This run uses the IHP SG13G2 PDK with a modified .lib file. The gates' delay, capacitance and power values were changed, so the results differ from those of the original IHP SG13G2. The other PDK files (.lef, .gds, wire RC) are unchanged.

==> config.mk <==
export PLATFORM = ihp-sg13g2
export DESIGN_NAME = dp_sequencer
export DESIGN_NICKNAME = d
export VERILOG_FILES = /design/src/rtl/dp_seq_pkg.sv /design/src/rtl/dp_sequencer.sv
export SDC_FILE = /design/constraint.sdc
export NUM_CORES = 1
export LEC_CHECK = 0
export ABC_CLOCK_PERIOD_IN_PS = 2180
export CAP_MARGIN = 10
export CORE_ASPECT_RATIO = 0.6
export CORE_UTILIZATION = 30
export CTS_CLUSTER_SIZE = 4
export DETAILED_ROUTE_END_ITERATION = 10
export DONT_BUFFER_PORTS = 1
export GPL_ROUTABILITY_DRIVEN = 1
export LIB_FILES = /design/modified/sg13g2_stdcell_typ_1p20V_25C.lib
export PLACE_DENSITY = 0.51
export SLEW_MARGIN = 20
export SYNTH_ARGS = -nofsm -noshare
export SYNTH_HDL_FRONTEND = slang
export SYNTH_SLANG_ARGS = --single-unit
==> constraint.sdc <==
create_clock -name clk -period 2.18 [get_ports clk]
set_clock_uncertainty 0.15 [all_clocks]
set_input_delay 0.109 -clock clk [delete_from_list [all_inputs] [get_ports clk]]
set_output_delay 0.109 -clock clk [all_outputs]
set_load 0.01 [all_outputs]
==> src/rtl/dp_seq_pkg.sv <==
// Shared types and Am2901 microinstruction constants for the datapath sequencer.
// Ialu words are composed as {destination, function, source}.
package dp_seq_pkg;

    typedef enum logic [1:0] {
        OP_MUL = 2'd0,
        OP_SHR = 2'd1,
        OP_SHL = 2'd2,
        OP_NOP = 2'd3
    } op_t;

    typedef enum logic [2:0] {
        S_IDLE,
        S_LOAD,
        S_CLEAR,
        S_STEP,
        S_DONE
    } state_t;

    localparam logic [2:0] SRC_AQ = 3'd0;
    localparam logic [2:0] SRC_AB = 3'd1;
    localparam logic [2:0] SRC_ZQ = 3'd2;
    localparam logic [2:0] SRC_ZB = 3'd3;
    localparam logic [2:0] SRC_ZA = 3'd4;
    localparam logic [2:0] SRC_DA = 3'd5;
    localparam logic [2:0] SRC_DQ = 3'd6;
    localparam logic [2:0] SRC_DZ = 3'd7;

    localparam logic [2:0] FN_ADD   = 3'd0;
    localparam logic [2:0] FN_SUBR  = 3'd1;
    localparam logic [2:0] FN_SUBS  = 3'd2;
    localparam logic [2:0] FN_OR    = 3'd3;
    localparam logic [2:0] FN_AND   = 3'd4;
    localparam logic [2:0] FN_NOTRS = 3'd5;
    localparam logic [2:0] FN_EXOR  = 3'd6;
    localparam logic [2:0] FN_EXNOR = 3'd7;

    localparam logic [2:0] DST_QREG  = 3'd0;
    localparam logic [2:0] DST_NOP   = 3'd1;
    localparam logic [2:0] DST_RAMA  = 3'd2;
    localparam logic [2:0] DST_RAMF  = 3'd3;
    localparam logic [2:0] DST_RAMQD = 3'd4;
    localparam logic [2:0] DST_RAMD  = 3'd5;
    localparam logic [2:0] DST_RAMQU = 3'd6;
    localparam logic [2:0] DST_RAMU  = 3'd7;

    function automatic logic [8:0] ialu_word(input logic [2:0] dst,
                                             input logic [2:0] fn,
                                             input logic [2:0] src);
        return {dst, fn, src};
    endfunction

    localparam logic [8:0] IALU_IDLE    = ialu_word(DST_NOP,   FN_OR,  SRC_ZA);
    localparam logic [8:0] IALU_LOADQ   = ialu_word(DST_QREG,  FN_OR,  SRC_DZ);
    localparam logic [8:0] IALU_CLR     = ialu_word(DST_RAMF,  FN_AND, SRC_ZB);
    localparam logic [8:0] IALU_MULADD  = ialu_word(DST_RAMQD, FN_ADD, SRC_AB);
    localparam logic [8:0] IALU_MULSKIP = ialu_word(DST_RAMQD, FN_ADD, SRC_ZB);
    localparam logic [8:0] IALU_SHR     = ialu_word(DST_RAMD,  FN_ADD, SRC_ZB);
    localparam logic [8:0] IALU_SHL     = ialu_word(DST_RAMU,  FN_ADD, SRC_ZB);

endpackage

==> src/rtl/dp_sequencer.sv <==
// Multi-cycle microsequencer driving the Am2901/2902/2904 datapath for MUL, SHR and SHL.
// Outputs are decoded from registered state; q_lsb is the only combinational input path.
module dp_sequencer
    import dp_seq_pkg::*;
#(
    parameter logic [12:0] ISS_NOP = 13'h0000,
    parameter logic [12:0] ISS_SHR = 13'h0000,
    parameter logic [12:0] ISS_SHL = 13'h0000
) (
    input  logic        clk,
    input  logic        nreset,
    input  logic        start,
    input  logic [1:0]  op,
    input  logic        mode32_in,
    input  logic [6:0]  amount,
    input  logic [3:0]  ra_in,
    input  logic [3:0]  rb_in,
    input  logic        abort,
    input  logic        q_lsb,
    output logic        busy,
    output logic        done,
    output logic        d_sel,
    output logic [8:0]  Ialu,
    output logic [3:0]  A,
    output logic [3:0]  B,
    output logic        Cin,
    output logic [12:0] Iss,
    output logic        nCEM,
    output logic        nCEN,
    output logic        mode32
);

    state_t     state;
    op_t        op_q;
    op_t        op_in;
    logic [6:0] cnt;
    logic [3:0] ra_q;
    logic [3:0] rb_q;
    logic [6:0] lim;
    logic [6:0] n_req;

    // Step count requested by the incoming operation, saturated to the word width.
    always_comb begin
        op_in = op_t'(op);
        lim   = mode32_in ? 7'd32 : 7'd64;
        case (op_in)
            OP_MUL:         n_req = lim;
            OP_SHR, OP_SHL: n_req = (amount > lim) ? lim : amount;
            default:        n_req = 7'd0;
        endcase
    end

    always_ff @(posedge clk) begin
        if (!nreset) begin
            state  <= S_IDLE;
            op_q   <= OP_NOP;
            cnt    <= 7'd0;
            ra_q   <= 4'd0;
            rb_q   <= 4'd0;
            mode32 <= 1'b0;
        end else begin
            case (state)
                S_IDLE: begin
                    if (start) begin
                        op_q   <= op_in;
                        mode32 <= mode32_in;
                        ra_q   <= ra_in;
                        rb_q   <= rb_in;
                        cnt    <= n_req;
                        if (op_in == OP_MUL)
                            state <= S_LOAD;
                        else if (n_req != 7'd0)
                            state <= S_STEP;
                        else
                            state <= S_DONE;
                    end
                end
                S_LOAD:  state <= abort ? S_IDLE : S_CLEAR;
                S_CLEAR: state <= abort ? S_IDLE : S_STEP;
                S_STEP: begin
                    if (abort)
                        state <= S_IDLE;
                    else if (cnt == 7'd1)
                        state <= S_DONE;
                    else
                        cnt <= cnt - 7'd1;
                end
                S_DONE:  state <= S_IDLE;
                default: state <= S_IDLE;
            endcase
        end
    end

    always_comb begin
        busy  = 1'b0;
        done  = 1'b0;
        d_sel = 1'b0;
        Ialu  = IALU_IDLE;
        Iss   = ISS_NOP;
        nCEM  = 1'b1;
        A     = (state == S_IDLE) ? 4'd0 : ra_q;
        B     = (state == S_IDLE) ? 4'd0 : rb_q;
        case (state)
            S_LOAD: begin
                busy  = 1'b1;
                d_sel = 1'b1;
                Ialu  = IALU_LOADQ;
            end
            S_CLEAR: begin
                busy = 1'b1;
                Ialu = IALU_CLR;
            end
            S_STEP: begin
                busy = 1'b1;
                // Status is captured only on the last step so flags describe the final result.
                nCEM = (cnt != 7'd1);
                case (op_q)
                    OP_MUL: begin
                        Ialu = q_lsb ? IALU_MULADD : IALU_MULSKIP;
                        Iss  = ISS_SHR;
                    end
                    OP_SHL: begin
                        Ialu = IALU_SHL;
                        Iss  = ISS_SHL;
                    end
                    default: begin
                        Ialu = IALU_SHR;
                        Iss  = ISS_SHR;
                    end
                endcase
            end
            S_DONE:  done = 1'b1;
            default: ;
        endcase
    end

    assign Cin  = 1'b0;
    assign nCEN = 1'b1;

endmodule

==> ihp-sg13g2_excerpts/config.mk <==
# Some lines of ihp-sg13g2/config.mk
# The design's config.mk overrides what is set with ?=.
export DONT_USE_CELLS += \
sg13g2_lgcp_1 \
sg13g2_sighold \
sg13g2_slgcp_1 \
sg13g2_dfrbp_2
export IO_PLACER_V ?= Metal2
export IO_PLACER_H ?= Metal3
export MIN_ROUTING_LAYER    ?= Metal2
export MAX_ROUTING_LAYER    ?= Metal5
==> ihp-sg13g2_excerpts/tech.lef <==
# Some lines of ihp-sg13g2/lef/sg13g2_tech.lef
LAYER Metal1
  TYPE ROUTING ;
  DIRECTION HORIZONTAL ;
  PITCH 0.42 ;
  WIDTH 0.16 ;
END Metal1
LAYER Metal2
  TYPE ROUTING ;
  DIRECTION VERTICAL ;
  PITCH 0.48 ;
  WIDTH 0.20 ;
END Metal2
LAYER Metal3
  TYPE ROUTING ;
  DIRECTION HORIZONTAL ;
  PITCH 0.42 ;
  WIDTH 0.20 ;
END Metal3
LAYER Metal4
  TYPE ROUTING ;
  DIRECTION VERTICAL ;
  PITCH 0.48 ;
  WIDTH 0.20 ;
END Metal4
LAYER Metal5
  TYPE ROUTING ;
  DIRECTION HORIZONTAL ;
  PITCH 0.42 ;
  WIDTH 0.20 ;
END Metal5
# Some lines of ihp-sg13g2/lef/sg13g2_stdcell.lef
SITE CoreSite
  CLASS CORE ;
  SIZE 0.48 BY 3.78 ;
END CoreSite
==> ihp-sg13g2_excerpts/setRC.tcl <==
# Some lines of ihp-sg13g2/setRC.tcl
# Resistance in kohm and capacitance in pF, per um of wire. Final timing uses extracted values instead.
set_layer_rc -layer Metal2 -resistance 2.53519E-03 -capacitance 1.69121E-04
set_layer_rc -layer Metal3 -resistance 1.54329E-03 -capacitance 1.82832E-04
set_layer_rc -layer Metal4 -resistance 6.31424E-04 -capacitance 1.66454E-04
set_layer_rc -layer Metal5 -resistance 6.84051E-04 -capacitance 8.57431E-05
set_wire_rc -signal -resistance 2.07259E-03 -capacitance 1.73072E-04
set_wire_rc -clock -resistance 2.48603E-03 -capacitance 1.44812E-04
==> ihp-sg13g2_excerpts/modified/cells.lib <==
/* modified .lib (not the original values) */
/* Excerpt of the modified library that the flow read. It holds, for a selection of cell families,
   the type with the most instances after synthesis of the first run. Some cells of the worst setup
   path after layout of the first run are included. Delay tables are given for some arcs of that
   path, cut to the rows and columns near its slews and loads. Where several tables fit an arc's
   edges, the slowest sets its delay; tables that set no delay on this path are left out. The other
   tables are samples, cut to their first index points. Everything else is left out. */
/* /design/modified/sg13g2_stdcell_typ_1p20V_25C.lib (modified) */
library (sg13g2_stdcell_typ_1p20V_25C) {
  delay_model : table_lookup;
  capacitive_load_unit (1,pf);
  leakage_power_unit : "1pW";
  time_unit : "1ns";
  voltage_unit : "1V";
  input_threshold_pct_fall : 50;
  input_threshold_pct_rise : 50;
  nom_voltage : 1.2;
  output_threshold_pct_fall : 50;
  output_threshold_pct_rise : 50;
  slew_lower_threshold_pct_fall : 20;
  slew_lower_threshold_pct_rise : 20;
  slew_upper_threshold_pct_fall : 80;
  slew_upper_threshold_pct_rise : 80;
  power_lut_template (POWER_7x7ds1) {
    variable_1 : input_transition_time;
    variable_2 : total_output_net_capacitance;
  }
  lu_table_template (TIMING_DELAY_7x7ds1) {
    variable_1 : input_net_transition;
    variable_2 : total_output_net_capacitance;
  }
  power_lut_template (passive_POWER_7x1ds1) {
    variable_1 : input_transition_time;
  }
  cell (sg13g2_a21oi_1) {
    area : 9.072;
    cell_leakage_power : 148.82;
    pin (Y) {
      direction : "output";
      function : "!((A1*A2)+B1)";
      internal_power () {
        related_pin : "B1";
        rise_power (POWER_7x7ds1) {
          index_1 ("0.0186, 0.0966, 0.174");
          index_2 ("0.001, 0.0234");
          values ( \
            "0.00235911, 0.00282981", \
            "0.00229658, 0.00256801", \
            "0.00245858, 0.00248748" \
          );
        }
      }
    }
    pin (A1) {
      direction : "input";
      capacitance : 0.00304406;
      rise_capacitance : 0.00301578;
      fall_capacitance : 0.00307234;
    }
    pin (A2) {
      direction : "input";
      capacitance : 0.00307998;
      rise_capacitance : 0.00312678;
      fall_capacitance : 0.00303319;
    }
    pin (B1) {
      direction : "input";
      capacitance : 0.00290707;
      rise_capacitance : 0.00297829;
      fall_capacitance : 0.00283587;
    }
  }
  cell (sg13g2_a22oi_1) {
    area : 10.8486;
    pin (Y) {
      direction : "output";
      function : "!((A1*A2)+(B1*B2))";
      timing () {
        related_pin : "B1";
        timing_sense : negative_unate;
        timing_type : combinational;
        when : "(A1 * !A2)";
        cell_rise (TIMING_DELAY_7x7ds1) {
          index_1 ("0.0186, 0.0966");
          index_2 ("0.001, 0.0234, 0.039");
          values ( \
            "0.103762, 0.344499, 0.508665", \
            "0.15942, 0.409913, 0.574587" \
          );
        }
        cell_fall (TIMING_DELAY_7x7ds1) {
          index_1 ("0.0966, 0.174");
          index_2 ("0.001, 0.0234");
          values ( \
            "0.118434, 0.308991", \
            "0.146964, 0.366468" \
          );
        }
      }
    }
    pin (A1) {
      direction : "input";
      capacitance : 0.00313465;
      rise_capacitance : 0.00311138;
      fall_capacitance : 0.00315792;
    }
    pin (A2) {
      direction : "input";
      capacitance : 0.00312665;
      rise_capacitance : 0.00317853;
      fall_capacitance : 0.00307477;
    }
    pin (B1) {
      direction : "input";
      capacitance : 0.00306825;
      rise_capacitance : 0.0032068;
      fall_capacitance : 0.00292971;
    }
    pin (B2) {
      direction : "input";
      capacitance : 0.00304554;
      rise_capacitance : 0.00310958;
      fall_capacitance : 0.00298152;
    }
  }
  cell (sg13g2_and2_1) {
    area : 9.072;
    cell_leakage_power : 250.45;
    pin (X) {
      direction : "output";
      function : "(A*B)";
      timing () {
        related_pin : "A";
        timing_sense : positive_unate;
        timing_type : combinational;
        cell_rise (TIMING_DELAY_7x7ds1) {
          index_1 ("0.0186, 0.0966");
          index_2 ("0.001, 0.0234, 0.039");
          values ( \
            "0.078231, 0.159397, 0.210966", \
            "0.116215, 0.198529, 0.250009" \
          );
        }
      }
    }
    pin (A) {
      direction : "input";
      capacitance : 0.00226288;
      rise_capacitance : 0.00226449;
      fall_capacitance : 0.00226126;
    }
    pin (B) {
      direction : "input";
      capacitance : 0.00225715;
      rise_capacitance : 0.00230465;
      fall_capacitance : 0.00220964;
    }
  }
  cell (sg13g2_buf_1) {
    area : 7.2576;
    cell_leakage_power : 134.587;
    pin (X) {
      direction : "output";
      function : "A";
    }
    pin (A) {
      direction : "input";
      capacitance : 0.00269343;
      rise_capacitance : 0.00272835;
      fall_capacitance : 0.00265852;
    }
  }
  cell (sg13g2_dfrbpq_1) {
    area : 48.9888;
    cell_leakage_power : 770.879;
    pin (Q) {
      direction : "output";
      function : "IQ";
      timing () {
        related_pin : "CLK";
        timing_sense : non_unate;
        timing_type : rising_edge;
        cell_rise (TIMING_DELAY_7x7ds1) {
          index_1 ("0.0186, 0.0966, 0.174");
          index_2 ("0.001, 0.0234, 0.039");
          values ( \
            "0.162564, 0.230418, 0.275467", \
            "0.201638, 0.27009, 0.315259", \
            "0.228334, 0.29666, 0.341818" \
          );
        }
      }
    }
    pin (CLK) {
      direction : "input";
      capacitance : 0.00254811;
      rise_capacitance : 0.0027318;
      fall_capacitance : 0.00233379;
      internal_power () {
        rise_power (passive_POWER_7x1ds1) {
          index_1 ("0.0186, 0.0966, 0.174");
          values ( \
            "0.0143608, 0.0138587, 0.013893" \
          );
        }
      }
    }
    pin (D) {
      direction : "input";
      capacitance : 0.00130605;
      rise_capacitance : 0.00129677;
      fall_capacitance : 0.00131534;
    }
    pin (RESET_B) {
      direction : "input";
      capacitance : 0.00467973;
      rise_capacitance : 0.00468886;
      fall_capacitance : 0.00467211;
    }
    ff (IQ,IQN) {
      clear : "RESET_B'";
      clocked_on : "CLK";
      next_state : "D";
    }
  }
  cell (sg13g2_dlygate4sd3_1) {
    area : 16.3296;
    pin (X) {
      direction : "output";
      function : "A";
      timing () {
        related_pin : "A";
        timing_sense : positive_unate;
        timing_type : combinational;
        cell_fall (TIMING_DELAY_7x7ds1) {
          index_1 ("0.0186, 0.0966, 0.174");
          index_2 ("0.001, 0.0234");
          values ( \
            "0.66761, 0.812917", \
            "0.74786, 0.893122", \
            "0.815085, 0.960465" \
          );
        }
      }
    }
    pin (A) {
      direction : "input";
      capacitance : 0.00178708;
      rise_capacitance : 0.00176496;
      fall_capacitance : 0.00180922;
    }
  }
  cell (sg13g2_inv_1) {
    area : 5.4432;
    cell_leakage_power : 87.5744;
    pin (Y) {
      direction : "output";
      function : "!(A)";
      timing () {
        related_pin : "A";
        timing_sense : negative_unate;
        timing_type : combinational;
        cell_rise (TIMING_DELAY_7x7ds1) {
          index_1 ("0.0186, 0.0966");
          index_2 ("0.001, 0.0234");
          values ( \
            "0.0242663, 0.100178", \
            "0.0470034, 0.150307" \
          );
        }
      }
    }
    pin (A) {
      direction : "input";
      capacitance : 0.00243733;
      rise_capacitance : 0.00248132;
      fall_capacitance : 0.00239335;
    }
  }
  cell (sg13g2_nand2_1) {
    area : 7.2576;
    cell_leakage_power : 92.62;
    pin (Y) {
      direction : "output";
      function : "!(A*B)";
      timing () {
        related_pin : "A";
        timing_sense : negative_unate;
        timing_type : combinational;
        cell_rise (TIMING_DELAY_7x7ds1) {
          index_1 ("0.0186, 0.0966, 0.174");
          index_2 ("0.001, 0.0234");
          values ( \
            "0.0343042, 0.131159", \
            "0.0659955, 0.195565", \
            "0.0818107, 0.246595" \
          );
        }
      }
      internal_power () {
        related_pin : "B";
        rise_power (POWER_7x7ds1) {
          index_1 ("0.0186, 0.0966, 0.174");
          index_2 ("0.001, 0.0234, 0.039");
          values ( \
            "0.00187979, 0.00202197, 0.00199818", \
            "0.00173278, 0.00189078, 0.00189579", \
            "0.00184489, 0.00183136, 0.00186712" \
          );
        }
      }
    }
    pin (A) {
      direction : "input";
      capacitance : 0.00294365;
      rise_capacitance : 0.00298619;
      fall_capacitance : 0.0029011;
    }
    pin (B) {
      direction : "input";
      capacitance : 0.00303768;
      rise_capacitance : 0.00315795;
      fall_capacitance : 0.0029174;
    }
  }
  cell (sg13g2_nor2_1) {
    area : 7.2576;
    cell_leakage_power : 154.238;
    pin (Y) {
      direction : "output";
      function : "!(A+B)";
      timing () {
        related_pin : "B";
        timing_sense : negative_unate;
        timing_type : combinational;
        cell_rise (TIMING_DELAY_7x7ds1) {
          index_1 ("0.0966, 0.174");
          index_2 ("0.001, 0.0234");
          values ( \
            "0.0728979, 0.253985", \
            "0.0883428, 0.295561" \
          );
        }
      }
    }
    pin (A) {
      direction : "input";
      capacitance : 0.00288865;
      rise_capacitance : 0.00286157;
      fall_capacitance : 0.00291572;
    }
    pin (B) {
      direction : "input";
      capacitance : 0.00277311;
      rise_capacitance : 0.00284313;
      fall_capacitance : 0.00270307;
    }
  }
  cell (sg13g2_o21ai_1) {
    area : 9.072;
    cell_leakage_power : 276.075;
    pin (Y) {
      direction : "output";
      function : "!((A1+A2)*B1)";
      timing () {
        related_pin : "A1";
        timing_sense : negative_unate;
        timing_type : combinational;
        cell_rise (TIMING_DELAY_7x7ds1) {
          index_1 ("0.0186, 0.0966");
          index_2 ("0.001, 0.0234, 0.039");
          values ( \
            "0.0728572, 0.243753, 0.360773", \
            "0.10393, 0.279075, 0.396402" \
          );
        }
      }
    }
    pin (A1) {
      direction : "input";
      capacitance : 0.0032704;
      rise_capacitance : 0.00336025;
      fall_capacitance : 0.00318055;
    }
    pin (A2) {
      direction : "input";
      capacitance : 0.00324038;
      rise_capacitance : 0.00342171;
      fall_capacitance : 0.00305905;
    }
    pin (B1) {
      direction : "input";
      capacitance : 0.00311334;
      rise_capacitance : 0.00320063;
      fall_capacitance : 0.00302605;
    }
  }
  cell (sg13g2_or2_1) {
    area : 9.072;
    cell_leakage_power : 280.344;
    pin (X) {
      direction : "output";
      function : "(A+B)";
      timing () {
        related_pin : "A";
        timing_sense : positive_unate;
        timing_type : combinational;
        cell_rise (TIMING_DELAY_7x7ds1) {
          index_1 ("0.0186, 0.0966, 0.174");
          index_2 ("0.001, 0.0234, 0.039");
          values ( \
            "0.0698947, 0.151703, 0.20556", \
            "0.115978, 0.198435, 0.252357", \
            "0.145696, 0.229231, 0.283103" \
          );
        }
      }
    }
    pin (A) {
      direction : "input";
      capacitance : 0.00283906;
      rise_capacitance : 0.00282819;
      fall_capacitance : 0.00284992;
    }
    pin (B) {
      direction : "input";
      capacitance : 0.00264169;
      rise_capacitance : 0.0027013;
      fall_capacitance : 0.00258206;
    }
  }
  cell (sg13g2_tiehi) {
    area : 7.2576;
    cell_leakage_power : 139.939;
    pin (L_HI) {
      direction : "output";
      function : "1";
    }
  }
  cell (sg13g2_xor2_1) {
    area : 14.5152;
    cell_leakage_power : 432.472;
    pin (X) {
      direction : "output";
      function : "(A^B)";
      timing () {
        related_pin : "A";
        timing_sense : non_unate;
        timing_type : combinational;
        cell_rise (TIMING_DELAY_7x7ds1) {
          index_1 ("0.0186, 0.0966");
          index_2 ("0.001, 0.0234, 0.039");
          values ( \
            "0.0704714, 0.2288, 0.33724", \
            "0.104808, 0.26852, 0.377312" \
          );
        }
      }
    }
    pin (A) {
      direction : "input";
      capacitance : 0.00488348;
      rise_capacitance : 0.0049416;
      fall_capacitance : 0.00482535;
    }
    pin (B) {
      direction : "input";
      capacitance : 0.00436527;
      rise_capacitance : 0.00443425;
      fall_capacitance : 0.00429628;
    }
  }
}
# results with the modified .lib
* Cells and area after synthesis of the first run, for the excerpt's cell types *
instances and area
  library cell                   number  area (um^2)
  nand2_1                        31      225.0
  a21oi_1                        25      226.8
  buf_1                          24      174.2
  dfrbpq_1                       21      1,028.8
  nor2_1                         14      101.6
  o21ai_1                        11      99.8
  and2_1                         7       63.5
  inv_1                          7       38.1
  or2_1                          6       54.4
  a22oi_1                        4       43.4
  xor2_1                         1       14.5
  tiehi                          1       7.3
  types not in the excerpt (15)  48      513.5
  all cells                      200     2,590.8

* Cell delays on the worst setup path of the routed design of the first run *
With extracted wires. A load is pins plus wire; the timer also models wire resistance, so a delay can differ from the table's value at that load.

start of the path
  kind = in2reg
  input arrival = 0.1090 ns

arcs
  library cell   arc      edges         input wire delay (ns)  input slew (ns)  load capacitance (pF)  arc delay (ns)
  dlygate4sd3_1  A -> X   fall -> fall  0.0000                 0.0001           0.0092                 0.7019
  nor2_1         B -> Y   fall -> rise  0.0001                 0.1018           0.0140                 0.1803
  a22oi_1        B1 -> Y  rise -> fall  0.0001                 0.1735           0.0133                 0.2675
  buf_2          A -> X   fall -> fall  0.0001                 0.2060           0.0279                 0.3100
  a21o_1         B1 -> X  fall -> fall  0.0001                 0.1100           0.0044                 0.2487
  a22oi_1        B1 -> Y  fall -> rise  0.0000                 0.0590           0.0054                 0.1804
  a21oi_1        A1 -> Y  rise -> fall  0.0001                 0.1596           0.0021                 0.1626

end of the path
  arrival time = 2.1610 ns
  required time = 2.3016 ns
  setup slack = 0.1406 ns

# results with the modified .lib
==> results of run 1 <==
cells in the mapped netlist (6+ instances only):
master	count	share of area (%)
nor3_1	6	2.1
nor2b_1	8	2.8
or2_1	6	2.1
and2_1	7	2.5
o21ai_1	11	3.9
nor2_1	14	3.9
a21oi_1	25	8.8
dfrbpq_1	21	40
inv_1	7	1.5
nand3_1	8	2.8
nand2_1	31	8.7
buf_1	24	6.7
sequential cells by signal, indices dropped and copies added (netlist names):
signal and cells:
rb_q 4, ra_q 4, cnt 7, mode32 1, state 3, op_q 2
logic make-up after synthesis:
kind of cell / count (synthesis)
xor+xnor: 1
compound gates: 44
other cells: 2
simple gates: 101
buf+inv: 31
flops: 21
worst max path at each step:
stage                  start      to  slack [ps]  cells after the start
finish                 abort  cnt[2]         140                      7
global route        state[1]  cnt[6]          10                      6
CTS                    abort  cnt[2]          90                      7
detailed placement  state[1]  cnt[2]         200                      6
global placement    state[1]  cnt[2]         200                      6
floorplan           state[0]  cnt[6]         420                      5
power by group through the flow:
stage / clock network [mW] / logic (mW) / registers [mW]
after floorplan: 0 / 0.163 / 0.756
after global placement: 0 / 0.198 / 0.762
after detailed placement: 0 / 0.197 / 0.762
after CTS: 0.284 / 0.250 / 0.745
after global routing: 0.299 / 0.277 / 0.748
final: 0.278 / 0.252 / 0.746
metal layers:
metal	share of wire, %	global-route usage [%]
Metal5	0	0
Metal4	1.0	0
Metal3	54	10.8
Metal2	45	11.9
metrics by stage:
stage	instance area, um2	cells
4_1_cts	3220	252
3_3_place_gp	2750	221
2_1_floorplan	2840	234
3_5_place_dp	2750	221
5_1_grt	3220	252
6_report	3220	252
area by class of cell:
cell class / instances / area, um2
timing repair buffer: 34 / 466
fill: 542 / 4910
clock buffer: 8 / 94.3
tie: 36 / 261
multi-input combinational: 146 / 1340
inverter: 7 / 38.1
sequential: 21 / 1030
worst register-to-register path: cells and delay by family, from the launching register on:
kind          cells  stage delay (ps)
flops             1              270
buf+inv           1              760
simple gates      4              690
repair_timing:
action / in CTS / in global routing
hold endpoints to repair: 21 / 0
hold buffers: 23 / 0
resized for setup: 0 / 1
setup buffers: 0 / 0
setup endpoints to repair: 0 / 1
==> summary.txt, run 1 <==
Run status
  – Result of the run: completed

Clock network
  – H-tree level count: 2
  – TritonCTS buffer count: 5
  – Clock root cell: buf_4
  – CTS sink count: 21
  – CTS tree: built
  – Clk slew on worst S/H paths: 90 ps
  – Worst skew pair latency: 410 ps
  – CTS Buffer Depth: 2

STA
  – Fin. Hold Viols: 0
  – Final Setup Violations: 0
  – Worst slew pin tran: 374 ps
  – Max-fanout violation count: 0
  – Crit path time final: slightly above 2000 ps
  – Tcrit/Tclk final: about 94%
  – Rel. slew slack: ~85%
  – Fmax: just under 0.5 GHz
  – Max-slew violation count: 0
  – Worst setup margin: 141 ps
  – Unrepaired setup endpoints after global routing: false
  – WHS: roughly 1.5 ps
  – Setup TNS: 0 ps

Setup path
  – Top delay family on crit path: buffers and inverters
  – CP max-delay cell: dlygate4sd3_1
  – Crit path DAT: roughly 2200 ps
  – Critical path class: primary input to flip-flop
  – RR Startpoint: state[1]
  – Worst Setup End Kind: flip-flop
  – R2R cell count: 5
  – Most common cell on crit path: a22oi_1
  – RR Endpoint: op_q[0]
  – Critical path launch point type: primary input
  – Critical Path Fanout Max: 5
  – Worst-path cell chain: dlygate4sd3_1, nor2_1, a22oi_1, buf_2, a21o_1, a22oi_1, a21oi_1
  – Required @ worst endpoint: about 2300 ps
  – Reg2Reg Setup Slack: approximately 180 ps
  – Crit-path max cell delay: 700 ps
  – Crit path buffers/inverters: 2

Global route
  – Vias in the first global route: between 1.5k and 2k
  – Pin count of the biggest net entering global routing: 9
  – Tot GR Track Use: ~5.7%
  – Overflow left after global routing: 0
  – First-pass GRT wire length: between 10 and 15 mm
  – Initial antenna violation count: 0

Pwr
  – Clock power frac: 21.8%
  – Combinational share of power: just under 20%
  – P_leak: around 720 nW
  – PD cells: about 400 nW/um2
  – Sequential Power Share: between 50% and 60%
  – Int Pwr: slightly above 1 mW
  – Sw power: 238 uW
  – Switching share of power: 18.7%
  – Worst IR Drop VDD: 0.00473 V
  – Tot Pwr: approximately 1.3 mW

Floorplanning
  – Rows: 18
  – I/O pins: 60
  – N_taps: 0
  – Core ar.: a little over 8000 um2
  – Die X: ~150 um
  – Die height: approximately 110 um
  – Die footprint: ~17000 um2
  – Initial cell density of the core: approximately a third

Route
  – Drt pass-1 iters: 4
  – Final WL: approximately 6.6 mm
  – WL Metal4: 67 um
  – Avg WL per Cell: 26.1 um
  – Drt drc: 0
  – Antenna viol nets, final: 0
  – Metal2 wire length: between 2 and 3 mm
  – Routed vias/inst: ~5.5
  – First DRT Iteration DRCs: 84
  – DR WL Metal3: ~3.6 mm
  – Vias: around 1.4k

Synthesis
  – Cells after synthesis: 200
  – Largest family of logic cells by synthesized area: simple AND/OR/NAND/NOR gates
  – Syn Std Cell Area: 2590 um2
  – Yosys cell types: 27
  – Register area share after synthesis: about two fifths
  – Post-synthesis xor/xnor area fraction: less than 1%
  – Top_reg_cell synth: dfrbpq_1
  – Syn. warnings: 1
  – Multiplexer area fraction after synthesis: 0%
  – Simple-Gate Fraction of Synth Area: approximately a third
  – Yosys reg bits: 21
  – Compound-Gate Fraction of Synth Area: ~16%
  – Post-synthesis area per instance: between 10 and 15 um2

Cells and area
  – Commonest non-fill, non-tap cell in the layout: nand2_1
  – ANT cells: 0
  – Layout area overhead: 24.4%
  – Commonest cells after routing, fill and taps aside: nand2_1, a21oi_1, dlygate4sd3_1
  – Finished Core Util: about two fifths
  – Fraction of layout cells with a size suffix above 1: 4.37%
  – Layout Nets: approximately 270

Placement
  – Port Buffers: 0
  – Worst slack, placed: 199 ps
  – Global placer's final weighted congestion: 0.492
  – Placed wire-length estimate: 5.00 mm

Min path
  – Hold_sp: op[1]
  – Hold EP: state[2]
  – Hold crit path type: primary input to flip-flop
  – Hold Crit Depth: 4

Run
  – MaxCap Viol Count: 0
(Power assumes the default switching activity.)
==> inputs of run 2 (changes only) <==
--- a/config.mk
+++ b/config.mk
@@ -5,7 +5,7 @@
 export SDC_FILE = /design/constraint.sdc
 export NUM_CORES = 1
 export LEC_CHECK = 0
-export ABC_CLOCK_PERIOD_IN_PS = 2180
+export ABC_CLOCK_PERIOD_IN_PS = 1900
 export CAP_MARGIN = 10
 export CORE_ASPECT_RATIO = 0.6
 export CORE_UTILIZATION = 30
==> constraint.sdc (replaced) <==
create_clock -name clk -period 1.9 [get_ports clk]
set_clock_uncertainty 0.15 [all_clocks]
set_input_delay 0.095 -clock clk [delete_from_list [all_inputs] [get_ports clk]]
set_output_delay 0.095 -clock clk [all_outputs]
set_load 0.01 [all_outputs]
# results with the modified .lib
==> run 2 against run 1 <==
The flow now finishes with violations (hold timing). Largest power group unchanged. Cell area rose by 1.9%. Cell count rose by 1.6%. Core utilization rose by 0.76 points. Die area did not move. Total power rose by 16%. Sequential cell count did not move. Clock-buffer cell count did not move. Global-route usage fell by 0.52 points.
==> summary.txt, run 2 (synthesis gave the netlist of run 1 again) <==
Setup path
  – Worst Setup End Kind: flip-flop
  – Crit path buffers/inverters: 1
  – Crit path DAT: just under 2000 ps
  – Top delay family on crit path: compound AO/OA/AOI/OAI gates
  – Critical Path Fanout Max: 5
  – Worst-path cell chain: nor3_2, a22oi_1, buf_1, a21o_1, a22oi_1, a21oi_1
  – Most common cell on crit path: a22oi_1
  – Critical path launch point type: flip-flop
  – Critical path class: flip-flop to flip-flop
  – Required @ worst endpoint: about 2000 ps
  – CP max-delay cell: buf_1
  – Reg2Reg Setup Slack: just under 40 ps
  – Crit-path max cell delay: 310 ps

Cells and area
  – Layout area overhead: 26.8%
  – FF/Latch Area: 1040 um2
  – Commonest non-fill, non-tap cell in the layout: nand2_1
  – Biggest register: cnt
  – Commonest cells after routing, fill and taps aside: nand2_1, a21oi_1, tiehi
  – Max FFs per register: 7
  – Multi-input gate area: roughly 1400 um2
  – Layout fillers: roughly 540
  – ANT cells: 0
  – Layout Nets: between 200 and 300
  – Top Registers: cnt x7, ra_q x4, rb_q x4
  – Fraction of layout cells with a size suffix above 1: under 10%

Pwr
  – P_leak: approximately 710 nW
  – PD cells: approximately 450 nW/um2
  – Tot Pwr: 1.48 mW
  – Worst IR Drop VDD: ~0.0063 V

STA
  – WHS: -119 ps
  – Fin. Hold Viols: 7
  – Rel. slew slack: around 84%
  – Fmax: ~0.54 GHz
  – Max-fanout violation count: 0
  – Max-slew violation count: 0
  – Final Setup Violations: 0
  – Crit path time final: between 1500 and 2000 ps
  – Worst slew pin tran: between 300 and 400 ps
  – Worst setup margin: between 30 and 40 ps
  – Tcrit/Tclk final: between 90% and 100%
  – Unrepaired setup endpoints after global routing: true

Run status
  – Result of the run: complete, but fails checks
  – Failing checks: hold timing

Clock network
  – Clk slew on worst S/H paths: 80 ps
  – CTS sink count: 21
  – CTS tree: built
  – Worst skew pair latency: 400 ps
  – Clock root cell: buf_4
  – H-tree level count: 2
  – TritonCTS buffer count: 5
  – CTS Buffer Depth: 2

Global route
  – Vias in the first global route: about 1.4k
  – Tot GR Track Use: just over 5%
  – Overflow left after global routing: 0
  – First-pass GRT wire length: about 9.3 mm
  – Initial antenna violation count: 0
  – Pin count of the biggest net entering global routing: 9

Floorplanning
  – Die footprint: between 15000 and 20000 um2
  – Die X: between 150 and 200 um
  – Die height: 107 um
  – Core ar.: ~8100 um2
  – N_taps: 0
  – Initial cell density of the core: between 30% and 40%
  – Rows: 18
  – I/O pins: 60

Route
  – Final WL: a little over 6 mm
  – Drt pass-1 iters: 4
  – Antenna viol nets, final: 0
  – Avg WL per Cell: about 24 um
  – Drt drc: 0
  – Routed vias/inst: between 5 and 6
  – Vias: roughly 1.4k
  – First DRT Iteration DRCs: 74

Placement
  – Worst slack, placed: ~53 ps
  – Placed wire-length estimate: just under 5 mm
  – Global placer's final weighted congestion: slightly below 0.5
  – Port Buffers: 0

Run
  – MaxCap Viol Count: 0

Min path
  – Hold crit path type: primary input to flip-flop
==> run 2: worst register-to-register path: cells and delay by family (launching register included) <==
family,cells,stage delay [ps]
AOI/OAI and AO/OA,4,870
DFF,1,240
and+or+nand+nor,1,140
buffers and inverters,1,310
==> run 2: timing repair <==
| item | in CTS | in global routing |
|---|---|---|
| endpoints found under the hold margin | 21 | 8 |
| pin swaps | 0 | 7 |
| setup buffers | 0 | 6 |
| endpoints found under the setup margin | 4 | 14 |
| resized for setup | 2 | 11 |
| hold buffers | 15 | 4 |
==> run 2: final timing paths <==
kind                  start  endpoint  depth (start not counted)
hold / removal    amount[1]    cnt[1]                          3
setup reg to reg   state[2]    cnt[2]                          6
hold reg to reg     rb_q[2]   rb_q[2]                          2
setup / recovery   state[2]    cnt[2]                          6
==> run 2: through the flow <==
step | instances | hold slack (ps) | setup TNS (ps) | area (um2) | utilization [%]
detailed placement | 223 | 51.3 | 0 | 2790 | 34.3
global route | 256 | -132 | -244 | 3290 | 40.4
CTS | 246 | -294 | 0 | 3130 | 38.5
global placement | 223 | 49.7 | 0 | 2790 | 34.3
floorplan | 234 | 40.3 | 0 | 2840 | -
finish | 256 | -119 | 0 | 3290 | 40.4
==> run 2: per-layer routing <==
metal | wire (um) | track usage (%) | share of wire (%) | up-vias
Metal5 | 0 | 0 | 0 | -
Metal4 | 26 | 0 | 0.42 | 0
Metal3 | 3300 | 9.61 | 53 | 15
Metal2 | 2870 | 11.1 | 46 | 602
Metal1 | - | - | - | 758
==> run 2: area by class of cell <==
cell class | count | area share, %
multi-input combinational | 146 | 41.3
timing repair buffer | 38 | 15.1
clock buffer | 8 | 2.87
inverter | 7 | 1.21
sequential | 21 | 31.5
tie | 36 | 7.95
==> run 2: where the power goes <==
| part | internal [mW] | switching [mW] | total [mW] |
|---|---|---|---|
| combinational | 0.160 | 0.143 | 0.303 |
| clock | 0.211 | 0.108 | 0.320 |
| sequential | 0.833 | 0.0226 | 0.855 |
==> inputs of run 3 (changes only) <==
--- a/config.mk
+++ b/config.mk
@@ -5,7 +5,7 @@
 export SDC_FILE = /design/constraint.sdc
 export NUM_CORES = 1
 export LEC_CHECK = 0
-export ABC_CLOCK_PERIOD_IN_PS = 1900
+export ABC_CLOCK_PERIOD_IN_PS = 2100
 export CAP_MARGIN = 10
 export CORE_ASPECT_RATIO = 0.6
 export CORE_UTILIZATION = 30
==> constraint.sdc (replaced) <==
create_clock -name clk -period 2.1 [get_ports clk]
set_clock_uncertainty 0.15 [all_clocks]
set_input_delay 0.105 -clock clk [delete_from_list [all_inputs] [get_ports clk]]
set_output_delay 0.105 -clock clk [all_outputs]
set_load 0.01 [all_outputs]
# results with the modified .lib
==> run 3 against run 2 <==
The run now ends clean. Cell area decreased by 0.50%. Non-clock buffer count fell by 1. Sequential power decreased by 9.5%. Core utilization fell by 0.20 points. Combinational power decreased by 12%. Die area stayed put. Global-route usage is 0.34 points higher. Via count grew 2.0%. Largest cell class unchanged.
==> summary.txt, run 3 (synthesis gave the netlist of run 1 again) <==
Setup path
  – Worst-path cell chain: dlygate4sd3_1, nor2_1, a22oi_1, buf_2, a21o_1, a22oi_1, a21oi_1
  – Most common cell on crit path: a22oi_1
  – Crit path buffers/inverters: 2
  – Worst Setup End Kind: flip-flop
  – Critical path class: primary input to flip-flop
  – Required @ worst endpoint: approximately 2200 ps
  – Critical Path Fanout Max: 5
  – Critical path launch point type: primary input
  – Crit path DAT: 2140 ps
  – CP max-delay cell: dlygate4sd3_1
  – Crit-path max cell delay: between 700 and 800 ps
  – Top delay family on crit path: buffers and inverters

Clock network
  – Clk slew on worst S/H paths: roughly 80 ps
  – TritonCTS buffer count: 5
  – CTS sink count: 21
  – Clock root cell: buf_4
  – Worst skew pair latency: 410 ps
  – CTS Buffer Depth: 2
  – H-tree level count: 2
  – CTS tree: built
  – Post-CTS Setup Bufs: 0

STA
  – Crit path time final: 2030 ps
  – WHS: 32.8 ps
  – Rel. slew slack: around 86%
  – Tcrit/Tclk final: a little over nine tenths
  – Final Setup Violations: 0
  – Max-slew violation count: 0
  – Worst slew pin tran: approximately 350 ps
  – Max-fanout violation count: 0
  – Fmax: between 0.4 and 0.5 GHz
  – Fin. Hold Viols: 0
  – Unrepaired setup endpoints after global routing: true

Cells and area
  – Commonest non-fill, non-tap cell in the layout: nand2_1
  – Biggest register: cnt
  – Max FFs per register: 7
  – Fraction of layout cells with a size suffix above 1: 5.49%
  – Layout Nets: between 200 and 300
  – Commonest cells after routing, fill and taps aside: nand2_1, a21oi_1, dlygate4sd3_1
  – Top Registers: cnt x7, ra_q x4, rb_q x4
  – Layout area overhead: 26.2%
  – Final Non-Filler Cells: around 260
  – ANT cells: 0

Placement
  – Global placer's final weighted congestion: 0.492
  – Cells after DPL: 222
  – Port Buffers: 0
  – Placed wire-length estimate: just under 5 mm

Floorplanning
  – N_taps: 0
  – Core ar.: 8130 um2
  – Die X: ~150 um
  – Die footprint: about 17000 um2
  – Rows: 18
  – Die height: 107 um
  – Initial cell density of the core: 31.9%
  – I/O pins: 60

Pwr
  – Int Pwr: between 1 and 1.5 mW
  – P_leak: 718 nW
  – Combinational share of power: ~20%
  – Clock power frac: between 20% and 30%
  – Sw power: roughly 240 uW
  – PD cells: 406 nW/um2
  – Worst IR Drop VDD: between 0.004 and 0.005 V
  – Switching share of power: 18.3%
  – Sequential Power Share: around three fifths

Route
  – Drt pass-1 iters: 4
  – Antenna viol nets, final: 0
  – Vias: ~1.4k
  – First DRT Iteration DRCs: 67
  – Routed vias/inst: 5.50
  – Avg WL per Cell: approximately 25 um
  – Final WL: approximately 6.4 mm
  – Drt drc: 0

Global route
  – Vias in the first global route: approximately 1.5k
  – Initial antenna violation count: 0
  – Overflow left after global routing: 0
  – Pin count of the biggest net entering global routing: 9
  – Tot GR Track Use: 5.47%
  – First-pass GRT wire length: a little under 10 mm

Min path
  – Hold crit path type: primary input to flip-flop

Run status
  – Result of the run: completed

Run
  – MaxCap Viol Count: 0
[run 3: power groups by stage]
stage / Sequential, mW / Clock [mW] / Combinational, mW
floorplan: 0.784 / 0 / 0.169
global placement: 0.789 / 0 / 0.206
detailed placement: 0.790 / 0 / 0.205
CTS: 0.773 / 0.293 / 0.257
global route: 0.775 / 0.309 / 0.297
finish: 0.774 / 0.285 / 0.268
[run 3: path summary, 6_finish.rpt]
path	cells after the start	startpoint	slack [ps]	to
hold / removal	5	amount[0]	30	cnt[4]
setup reg to reg	5	state[1]	90	op_q[0]
hold reg to reg	2	rb_q[0]	250	rb_q[0]
setup / recovery	7	abort	70	cnt[2]
[run 3: repair_timing]
action	CTS	global route
hold endpoints to repair	21	1
endpoints found under the setup margin	0	11
resized for setup	0	4
hold buffers	22	3
[run 3: metrics by stage]
stage	cell area [um2]	setup WS, ps	util [%]	TNS [ps]	power (mW)
final	3270	74.2	40.2	0	1.33
after global routing	3270	-36.2	40.2	-36.2	1.38
after CTS	3210	29.6	39.5	0	1.32
after detailed placement	2760	129	33.9	0	0.995
after global placement	2760	225	33.9	0	0.995
after floorplan	2840	341	-	0	0.954
[run 3: tightest hold or removal path, cell delays in order]
cell,delay [ps]
nor3_1,30
o21ai_1,100
o21ai_1,90
nand4_1,100
a21oi_1,120
[run 3: routing by layer]
metal	routed length, um	track usage (%)
Metal3	3400	10.1
Metal5	45	0
Metal2	2950	12.0
Metal4	22	0
[run 3: final cells by class]
class / instances / area (um2)
Fill cell: 545 / 4860
Multi-Input combinational cell: 146 / 1340
Sequential cell: 21 / 1030
Timing Repair Buffer: 37 / 510
Tie cell: 36 / 261
Clock buffer: 8 / 94.3
Inverter: 7 / 38.1
